$ cat config.mk
export PLATFORM = ihp-sg13g2
export DESIGN_NAME = bg_fill_engine
export DESIGN_NICKNAME = d
export VERILOG_FILES = /design/src/rtl/bg_fill_engine.sv
export SDC_FILE = /design/constraint.sdc
export NUM_CORES = 1
export LEC_CHECK = 0
export ABC_AREA = 1
export BUFFER_PORTS_ARGS = -buffer_cell sg13g2_buf_1
export CAP_MARGIN = 0
export CELL_PAD_IN_SITES_DETAIL_PLACEMENT = 1
export CELL_PAD_IN_SITES_GLOBAL_PLACEMENT = 2
export CORE_MARGIN = 20
export CORE_UTILIZATION = 31
export CTS_BUF_LIST = sg13g2_buf_4
export DETAILED_ROUTE_END_ITERATION = 7
export PLACE_DENSITY_LB_ADDON = 0.2
export SYNTH_ARGS = -nofsm -noshare
export SYNTH_HDL_FRONTEND = slang
export SYNTH_SLANG_ARGS = --single-unit
export TNS_END_PERCENT = 10
$ cat constraint.sdc
create_clock -name clock -period 1.7 [get_ports clock]
set_input_delay 0.34 -clock clock [delete_from_list [all_inputs] [get_ports clock]]
set_output_delay 0.34 -clock clock [all_outputs]
set_load 0.1 [all_outputs]
$ cat src/rtl/bg_fill_engine.sv
// Background fill engine: on a start request, writes one WIDTH x HEIGHT frame of a
// single colour through a valid/ready write port, then raises a level-held done.
module bg_fill_engine #(
  parameter int WIDTH  = 800,
  parameter int HEIGHT = 600,
  parameter int STRIDE = 1024,
  parameter int ADDR_W = 27,
  parameter int DATA_W = 32
) (
  input  logic              clock,
  input  logic              reset_n,
  input  logic              bg_start,
  output logic              bg_start_ack,
  output logic              bg_done,
  input  logic              bg_done_ack,
  input  logic [ADDR_W-1:0] base_addr,
  input  logic [23:0]       fill_color,
  output logic              wr_valid,
  input  logic              wr_ready,
  output logic [ADDR_W-1:0] wr_addr,
  output logic [DATA_W-1:0] wr_data,
  output logic              busy
);
  // state   | meaning
  // IDLE    | waiting for bg_start while bg_done_ack is low
  // FILL    | issuing pixel writes in raster order
  // DONE_HI | bg_done held high until bg_done_ack is sampled

  localparam int XW = (WIDTH  > 1) ? $clog2(WIDTH)  : 1;
  localparam int YW = (HEIGHT > 1) ? $clog2(HEIGHT) : 1;
  localparam logic [XW-1:0] X_LAST = XW'(WIDTH - 1);
  localparam logic [YW-1:0] Y_LAST = YW'(HEIGHT - 1);

  typedef enum logic [1:0] {
    IDLE    = 2'd0,
    FILL    = 2'd1,
    DONE_HI = 2'd2
  } state_t;

  state_t            state_q, state_d;
  logic [XW-1:0]     x_q, x_d;
  logic [YW-1:0]     y_q, y_d;
  logic [ADDR_W-1:0] line_base_q, line_base_d;
  logic [23:0]       color_q, color_d;

  always_ff @(posedge clock) begin
    if (!reset_n) begin
      state_q     <= IDLE;
      x_q         <= '0;
      y_q         <= '0;
      line_base_q <= '0;
      color_q     <= '0;
    end else begin
      state_q     <= state_d;
      x_q         <= x_d;
      y_q         <= y_d;
      line_base_q <= line_base_d;
      color_q     <= color_d;
    end
  end

  always_comb begin
    state_d      = state_q;
    x_d          = x_q;
    y_d          = y_q;
    line_base_d  = line_base_q;
    color_d      = color_q;
    bg_start_ack = 1'b0;
    unique case (state_q)
      IDLE: begin
        // A still-high bg_done_ack means the previous handshake has not returned to zero.
        if (bg_start && !bg_done_ack) begin
          bg_start_ack = 1'b1;
          line_base_d  = base_addr;
          color_d      = fill_color;
          x_d          = '0;
          y_d          = '0;
          state_d      = FILL;
        end
      end
      FILL: begin
        if (wr_ready) begin
          if (x_q == X_LAST) begin
            x_d         = '0;
            y_d         = y_q + YW'(1);
            line_base_d = line_base_q + ADDR_W'(STRIDE);
            if (y_q == Y_LAST) begin
              state_d = DONE_HI;
            end
          end else begin
            x_d = x_q + XW'(1);
          end
        end
      end
      DONE_HI: begin
        if (bg_done_ack) begin
          state_d = IDLE;
        end
      end
      default: state_d = IDLE;
    endcase
  end

  assign wr_valid = (state_q == FILL);
  assign bg_done  = (state_q == DONE_HI);
  assign busy     = (state_q == FILL) || (state_q == DONE_HI);
  assign wr_addr  = line_base_q + ADDR_W'(x_q);
  assign wr_data  = {{(DATA_W-24){1'b0}}, color_q};

endmodule

==> impl_results.md, run 1 <==
- Multi-input gate area: 3410 sq um
- Commonest cells after routing, fill and taps aside: 146 x buf_1, 85 x inv_1, 73 x tiehi
- Number of nets with antenna violations after routing: 0
- P_int: 3.12 mW
- DR pass1 iterations: 4
- Final instance area: 10100 sq um
- FILL cells: 1805
- Number of max-cap violations: 0
- Wire length per cell: 21.9 um
- Failing checks: max-fanout violations, negative setup slack
- I/O pin count: 119
- WP data arrival: 1660 ps
- HP Start: fill_color[1]
- RR Endpoint: line_base_q[11]
- Pwr Total: 4.37 mW
- Cells after Synth: 546
- Pins over their fanout limit: 1
- Clk_skew: 6.44 ps
- Register area share after synthesis: 46.6%
- Post-route setup slack: -299 ps
- Hold path endpoint: color_q[1]
- Maximum fanout along the worst path: 5
- Diode count: 0
- Minimum clock period: 2000 ps
- Gr usage total: 6.16%
- F_max: 500 MHz
- Setup TNS: -5230 ps
- CP Launch Type: flip-flop
- Register area: 3580 sq um
- Tapcell count: 0
- Half-perimeter wire length after placement: 14700 um
- Register share of total power: 57.7%
- Largest net degree at the start of global routing: 17
- Vias in the first global route: 4469
- Logic pwr share: 23.3%
- Final Max Slew Viols: 0
- Worst EP required: 1360 ps
- Clock power frac: 19.0%
- Layout net count: 848
- Worst r2r src: x_q[0]
- Share of cells above drive strength 1: 14.0%
- Root buffer cell: buf_4
- Final Hold Fails: 0
- Metal3 WL: 8150 um
- PwrDens: 433 nW/um^2
- Slew margin rel.: 82.7%
- Drt initial violations: 109
- Post-route non-filler standard cell count: 805
- Gpl congestion: 0.560
- Cell count after placement: 768
- Avg Synthesized Cell Area: 14.0 sq um
- Initial Util: 32.3%
- CP Capture Type: primary output
- FP Rows: 40
- Inserted Clock Buffers: 17
- Total gr overflow: 0
- CTS sink count: 73
- Skew-Pair Late Insertion Delay: 290 ps
- Metal4 wire len: 68 um
- Worst hold path type: input pin to flip-flop
- Die area: 38900 sq um
- Synth unique cells: 31
- Hold Crit Depth: 3
- Clock buffer depth: 2
- RSZ-0062 raised after global routing: yes
- DP Area: 9640 sq um
- Vias per cell: 4.98
- Worst-Margin Slew: 433 ps
- Vias: 4005
- Final Setup Violations: 21
- Core Box Area: 23700 sq um
- Sw frac: 28.6%
- Net Sw Power: 1.25 mW
- Final wirelength: 17600 um
- Most common cell after layout, fill and taps aside: buf_1
- Warnings from Yosys: 1
- First-pass GRT wire length: 27700 um
- Die X: 197 um
- Port-buffer cells: 110
- Leakage: 816 nW
- CTS tree: done
- Tcrit/Tclk final: 118%
- Post-synthesis register bit count: 73
- Crit Path Class: flip-flop to primary output
- Wl on Metal2: 9440 um
- Chip height: 197 um
- Status: finished with violations
- Mapped cell area: 7670 sq um
- Drt drc: 0
- Max H-tree Level: 4
- Area grow syn2layout: 31.6%
- CTS clk-pin slew, worst paths: 40 ps
- Worst VDD drop: 0.00332 V
- Worst reg2reg path depth: 11
- R2R setup slack: 100 ps
- Initial antenna violation count: 0
## cell type report
class | count | share of cell area (%)
inverters | 71 | 3.85
flip-flops and latches | 73 | 35.5
multi-input cells | 364 | 33.8
tie cells | 81 | 5.83
repair buffers | 184 | 17.8
clock inverters | 15 | 0.809
clock buffers | 17 | 2.45
## flip-flops by register name, indices dropped and copies added (netlist names)
name,flops
y_q,10
color_q,24
line_base_q,27
x_q,10
state_q,2
## critical path, stage by stage (launching register included)
cell      delay (ps)
dfrbpq_2         200
nand2_2           50
o21ai_1          130
nand2_2           70
nand2_2           40
nand2_2           60
nand2_2           40
nand3_1          100
nand2_2           60
nand3_1          110
nand2_2          100
nand2_2           90
buf_4            110
nand2_1           40
nand2_2           60
buf_8            110
## synthesized netlist by cell type (all sizes together)
library cell,n,area (sq um)
a21oi,57,517
a221oi,7,102
a22oi,14,152
and2,1,9.07
and3,1,12.7
buf,36,348
dfrbpq,73,3580
inv,71,388
nand2,107,885
nand2b,4,36.3
nand3,28,254
nand3b,1,12.7
nand4,2,21.8
nor2,45,334
nor2b,16,152
nor3,19,180
nor4,2,21.8
o21ai,40,363
tiehi,1,7.26
tielo,1,7.26
xnor2,10,145
xor2,10,145
## cells by family after synthesis
logic type,share of synthesized area [%]
other,0.189
XOR/XNOR,3.78
flip-flops,46.6
AO/OA/AOI/OAI,14.8
buffers and inverters,9.60
AND/OR/NAND/NOR,25.0
## repair_timing
| item | 4_1_cts | 5_1_grt |
|---|---|---|
| setup buffers | 1 | 4 |
| setup endpoints to repair | 22 | 37 |
| endpoints found under the hold margin | 0 | 0 |
| pin swaps | 2 | 2 |
| resized for setup | 5 | 15 |
| hold buffers | 0 | 0 |
## stage by stage
step                util, %  worst slack [ps]  hold slack (ps)
floorplan                 -              -224              263
global placement       40.6              6.33              273
detailed placement     40.6             -29.9              282
CTS                    42.1              -365              225
global route           42.5              -515              204
finish                 42.5              -299              248
## metal layers
| layer | GRT usage [%] | share of wire (%) | up-vias |
|---|---|---|---|
| Metal5 | 0 | 0 | - |
| Metal3 | 10.5 | 46 | 17 |
| Metal2 | 14.5 | 53 | 1747 |
| Metal1 | - | - | 2241 |
| Metal4 | 0 | 0.39 | 0 |
## how the worst max path moves through the flow
stage | from | to | slack, ps | cells after the start
CTS | line_base_q[0] | wr_addr[12] | -370 | 15
global placement | line_base_q[1] | wr_addr[12] | 6 | 14
detailed placement | line_base_q[1] | wr_addr[10] | -30 | 14
global route | x_q[1] | wr_addr[12] | -520 | 15
floorplan | x_q[0] | wr_addr[9] | -220 | 12
finish | line_base_q[0] | wr_addr[12] | -300 | 15
## power groups by stage
stage | combinational [mW] | clock [mW] | sequential [mW]
6_report | 1.02 | 0.829 | 2.52
5_1_grt | 1.09 | 0.945 | 2.53
3_3_place_gp | 1.01 | 0 | 2.55
2_1_floorplan | 0.558 | 0 | 2.73
3_5_place_dp | 1.02 | 0 | 2.55
4_1_cts | 1.02 | 0.869 | 2.52
(Power assumes the default switching activity.)
==> run 2: changes to the inputs <==
Settings changed: CORE_UTILIZATION 31 to 37.
Clock period 1.7 ns to 2.3 ns, I/O delays scaled along.
==> run 2 against run 1 <==
  * The flow finishes with violations (max-fanout violations)
  * Setup slack better by 440 ps
  * Cell area is 3.3% lower
  * Hold slack better by 38 ps
  * Critical endpoint is now wr_addr[23]
  * Largest cell class unchanged
==> impl_results.md, run 2 (synthesis gave the netlist of run 1 again) <==
- Status: finished with violations
- Failing checks: max-fanout violations
- Die area: 33900 sq um (-13%)
- Vias per cell: 5.08 (+2.1%)
- Area grow syn2layout: 27.2%
- Layout net count: 828 (-2.4%)
- First-pass GRT wire length: 27600 um (-0.29%)
- Gpl congestion: 0.556 (-0.73%)
- Slew margin rel.: 82.3% (-0.45 points)
- Clk_skew: 7.36 ps (+0.922 ps)
- Pre-CTS setup slack: 207 ps (+237 ps)
- Diode count: 0 (unchanged)
- CP Launch Type: flip-flop
- Wl on Metal2: 9410 um (-0.30%)
- PwrDens: 326 nW/um^2 (-25%)
- Initial Util: 38.2% (+5.9 points)
- Vias: 3946 (-1.5%)
- Metal4 wire len: 107 um (+57%)
- Largest register by flop count: line_base_q
- Leakage: 606 nW (-26%)
- CTS clk-pin slew, worst paths: 40 ps (about the same)
- Wire length per cell: 22.5 um (+2.6%)
- WP data arrival: 1700 ps (+40 ps)
- Final Setup Violations: 0 (-100%)
- FILL cells: 1522 (-16%)
- Max reg flops: 27 (unchanged)
- Crit Path Class: flip-flop to primary output
- Most common cell after layout, fill and taps aside: buf_1
- Clock buffer depth: 2 (unchanged)
- Minimum clock period: 2160 ps
- HP Start: color_q[21]
- Pins over their fanout limit: 1 (unchanged)
- Final wirelength: 17500 um (-0.98%)
- Inserted Clock Buffers: 17 (unchanged)
- Drt drc: 0 (unchanged)
- Maximum fanout along the worst path: 8 (+3)
- CTS tree: done
- Tcrit/Tclk final: 94.0%
- CTS sink count: 73 (unchanged)
- Final instance area: 9760 sq um (-3.3%)
- Metal3 WL: 7960 um (-2.3%)
- Number of max-cap violations: 0 (unchanged)
- Worst-Margin Slew: 444 ps (+11.2 ps)
- Initial antenna violation count: 0 (unchanged)
- Half-perimeter wire length after placement: 14400 um (-2.4%)
- Number of nets with antenna violations after routing: 0 (unchanged)
- Share of cells above drive strength 1: 12.6% (-1.4 points)
- Largest net degree at the start of global routing: 17 (unchanged)
- Total gr overflow: 0 (unchanged)
- Worst VDD drop: 0.00530 V (+60%)
- Chip height: 184 um (-6.8%)
- Tapcell count: 0 (unchanged)
- Skew-Pair Late Insertion Delay: 290 ps (about the same)
- Commonest cells after routing, fill and taps aside: 139 x buf_1, 77 x inv_1, 73 x tiehi
- Die X: 184 um (-6.8%)
- Final Hold Fails: 0 (unchanged)
- Max H-tree Level: 4 (unchanged)
- I/O pin count: 119 (unchanged)
- Final Max Slew Viols: 0 (unchanged)
- Vias in the first global route: 4346 (-2.8%)
- Root buffer cell: buf_4
- Drt initial violations: 120 (+10%)
- Core Box Area: 20100 sq um (-15%)
- Largest regs: line_base_q (27), color_q (24)
- Worst r2r src: x_q[0]
- FP Rows: 37 (-7.5%)
- CP Capture Type: primary output
- DR pass1 iterations: 4 (unchanged)
- Gr usage total: 7.16% (+1.0 points)
- F_max: 463 MHz
- Worst EP required: 1840 ps (+480 ps)
- Worst setup path start: x_q[2]
- Worst hold path type: flip-flop to flip-flop
- Post-route setup slack: 139 ps (+438 ps)
- Port-buffer cells: 110 (unchanged)
- RSZ-0062 raised after global routing: yes
- DP Area: 9200 sq um (-4.6%)
[run 2: cell types whose count changed in the layout (fill, tap and decap cells not counted), moves of 3 or more]
cell	change
buf_1	-7
buf_2	-3
buf_4	-4
buf_8	-6
dfrbpq_1	-3
dfrbpq_2	+3
inv_1	-8
nand2_1	+3
nand2_2	-3
[run 2: metrics by stage]
stage	TNS, ps	cells	power [mW]	hold slack (ps)	utilization (%)
after global placement	0	733	2.59	273	45.8
final	0	777	3.18	287	48.6
after CTS	0	762	3.20	291	47.5
after global routing	-589	777	3.32	305	48.6
after detailed placement	0	733	2.60	277	45.8
after floorplan	0	625	2.43	263	-
[run 2: worst max-delay path, stage by stage, from the launching register on]
cell      delay [ps]
dfrbpq_2         220
xor2_1           160
nand2_2           80
nand2_2           40
nand2_2           60
nand2_2           40
nand3_1          100
nand2_2           60
nand3_1          110
nand2_2           90
nand2_2          120
buf_8            130
nand2_2           30
nand2_2           60
buf_8            120
[run 2: layer usage]
| layer | share of wire, % | track usage (%) | vias to the layer above |
|---|---|---|---|
| Metal1 | - | - | 2188 |
| Metal2 | 54 | 17.4 | 1743 |
| Metal3 | 46 | 11.8 | 15 |
| Metal4 | 0.61 | 0 | 0 |
| Metal5 | 0 | 0 | - |
[run 2: worst paths after layout]
kind,end,cells after the start,slack (ps)
hold / removal,color_q[21],2,290
setup / recovery,wr_addr[23],14,140
hold reg to reg,color_q[21],2,290
setup reg to reg,y_q[5],12,590
[run 2: cell type report]
type	instances	area (sq um)	area share (%)
Sequential cell	73	3590	36.8
Multi-Input combinational cell	364	3390	34.8
Timing Repair Buffer	164	1520	15.5
Tie cell	81	588	6.02
Inverter	71	388	3.98
Clock buffer	17	247	2.53
Clock inverter	7	38.1	0.390
[run 2: timing repair]
item | CTS | global route
cloned | 0 | 0
pin swaps | 4 | 8
gates resized for setup | 8 | 23
endpoints found under the setup margin | 15 | 17
hold buffers | 0 | 0
setup buffers | 5 | 15
[run 2: where the power goes]
part           internal (mW)  switching (mW)
registers               1.83          0.0399
clock network          0.278           0.313
logic                  0.162           0.559
total                   2.27           0.912
==> run 3: changes to the inputs <==
Settings changed: CORE_UTILIZATION 37 to 36, CTS_BUF_LIST sg13g2_buf_4 to default.
==> run 3 against run 2 <==
  * The flow still finishes with violations (max-fanout violations)
  * Hold slack got worse by 5.5 ps
  * Wire length rose by 4.4%
  * Setup slack got worse by 95 ps
  * First-iteration DRC count rose by 8.3%
  * Non-clock buffer count rose by 9
  * Flip-flop and latch count did not move
==> impl_results.md, run 3 (synthesis gave the netlist of run 1 again) <==
- Status: finished with violations
- Failing checks: max-fanout violations
- FP Rows: 37 (unchanged)
- Vias in the first global route: 4350 (+0.092%)
- Setup TNS: 0 ps (unchanged)
- Slew margin rel.: 82.2% (-0.084 points)
- Number of nets with antenna violations after routing: 0 (unchanged)
- Half-perimeter wire length after placement: 14700 um (+2.5%)
- I/O pin count: 119 (unchanged)
- Gr usage total: 7.32% (+0.16 points)
- RR Endpoint: y_q[9]
- Initial antenna violation count: 0 (unchanged)
- Cell count after placement: 734 (+0.14%)
- Leakage: 602 nW (-0.72%)
- Final core utilization: 50.9% (+2.3 points)
- Max reg flops: 27 (unchanged)
- Post-route non-filler standard cell count: 786 (+1.2%)
- WP data arrival: 1800 ps (+100 ps)
- Post-route setup slack: 44.2 ps (-94.9 ps)
- Worst EP required: 1840 ps (about the same)
- Number of max-cap violations: 0 (unchanged)
- Clock buffer depth: 2 (unchanged)
- DR pass1 iterations: 4 (unchanged)
- Clk_skew: 5.48 ps (-1.88 ps)
- CTS tree: done
- Wire length per cell: 23.2 um (+3.2%)
- Vias per cell: 5.15 (+1.4%)
- Vias: 4046 (+2.5%)
- Die X: 186 um (+1.1%)
- Share of cells above drive strength 1: 13.2% (+0.62 points)
- DP Area: 9240 sq um (+0.41%)
- Drt drc: 0 (unchanged)
- Worst hold path type: flip-flop to flip-flop
- Diode count: 0 (unchanged)
- Core Box Area: 20300 sq um (+1.3%)
- Largest register by flop count: line_base_q
- Port-buffer cells: 110 (unchanged)
- Worst setup path start: line_base_q[12]
- Pre-CTS setup slack: 176 ps (-30.2 ps)
- CTS clk-pin slew, worst paths: 30 ps (about the same)
- Largest net degree at the start of global routing: 17 (unchanged)
- Gpl congestion: 0.544 (-2.0%)
- Chip height: 186 um (+1.1%)
- Initial Util: 37.7% (-0.50 points)
- Final Hold Fails: 0 (unchanged)
- Worst VDD drop: 0.00569 V (+7.2%)
- CTS sink count: 73 (unchanged)
- CTS Hold Bufs: 0 (unchanged)
- Worst reg2reg path depth: 12 (unchanged)
- Crit Path Class: flip-flop to primary output
- Pins over their fanout limit: 1 (unchanged)
- Worst hold margin: 281 ps (-5.51 ps)
- Worst-Margin Slew: 446 ps (+2.10 ps)
- Final wirelength: 18300 um (+4.4%)
- Die area: 34600 sq um (+2.2%)
- Largest regs: line_base_q (27), color_q (24)
- Maximum fanout along the worst path: 4 (-4)
- PwrDens: 395 nW/um^2 (+21%)
- Most common cell after layout, fill and taps aside: buf_1
- CP Launch Type: flip-flop
- First-pass GRT wire length: 28500 um (+3.2%)
- R2R setup slack: 620 ps (+30 ps)
- Tapcell count: 0 (unchanged)
- RSZ-0062 raised after global routing: yes
- Final Setup Violations: 0 (unchanged)
- Area grow syn2layout: 35.0%
- Pwr Total: 4.09 mW (+29%)
- Skew-Pair Late Insertion Delay: 290 ps (about the same)
- F_max: 443 MHz (-4.2%)
- Final Max Slew Viols: 0 (unchanged)
- Final instance area: 10400 sq um (+6.1%)
- Worst r2r src: x_q[0]
- Layout net count: 837 (+1.1%)
- Total gr overflow: 0 (unchanged)
- Root buffer cell: buf_8
- Commonest cells after routing, fill and taps aside: 144 x buf_1, 77 x inv_1, 73 x tiehi
- Inserted Clock Buffers: 17 (unchanged)
- CP Capture Type: primary output
- Minimum clock period: 2260 ps (+94.9 ps)
- Tcrit/Tclk final: 98.1% (+4.1 points)
- Critical Path End: wr_addr[25]
- Drt initial violations: 130 (+8.3%)
- Max H-tree Level: 4 (unchanged)
-- run 3: critical path, stage by stage, from the launching register on --
cell and delay, ps:
dfrbpq_1 220, nor2b_2 150, nand2_2 80, nor2b_2 80, nand2_2 80, nor2_2 100
nand2_2 70, nor2_2 80, nand3_1 120, xnor2_1 170, nand3_1 170, nand2_2 80
buf_8 110
-- run 3: worst min path at each step --
stage                     cells past startpoint          to  slack, ps  startpoint
after floorplan                               1      y_q[9]        260      y_q[9]
after detailed placement                      2  color_q[1]        280  color_q[1]
after global routing                          2  color_q[6]        300  color_q[6]
final                                         2  color_q[1]        280  color_q[1]
after global placement                        2  color_q[9]        270  color_q[9]
after CTS                                     2  color_q[1]        290  color_q[1]
-- run 3: area by class of cell --
cell class,count,area (sq um)
clock inverter,7,38.1
inverter,71,388
sequential,73,3590
tie,81,588
multi-input combinational,364,3400
fill,1492,9980
timing repair buffer,173,1600
clock buffer,17,749
-- run 3: timing repair --
action | CTS | global route
resized for setup | 4 | 26
endpoints found under the setup margin | 15 | 18
pin swaps | 4 | 7
gates cloned | 0 | 0
setup buffers | 9 | 19
-- run 3: report_power, final --
group | internal, mW | switching (mW) | total, mW
clock network | 1.05 | 0.440 | 1.49
registers | 1.84 | 0.0428 | 1.88
logic | 0.162 | 0.561 | 0.722
total | 3.05 | 1.04 | 4.09
-- run 3: routing by layer --
layer	wire, um	track usage, %
Metal5	0	0
Metal2	10100	18.7
Metal3	7950	11.4
Metal4	241	0
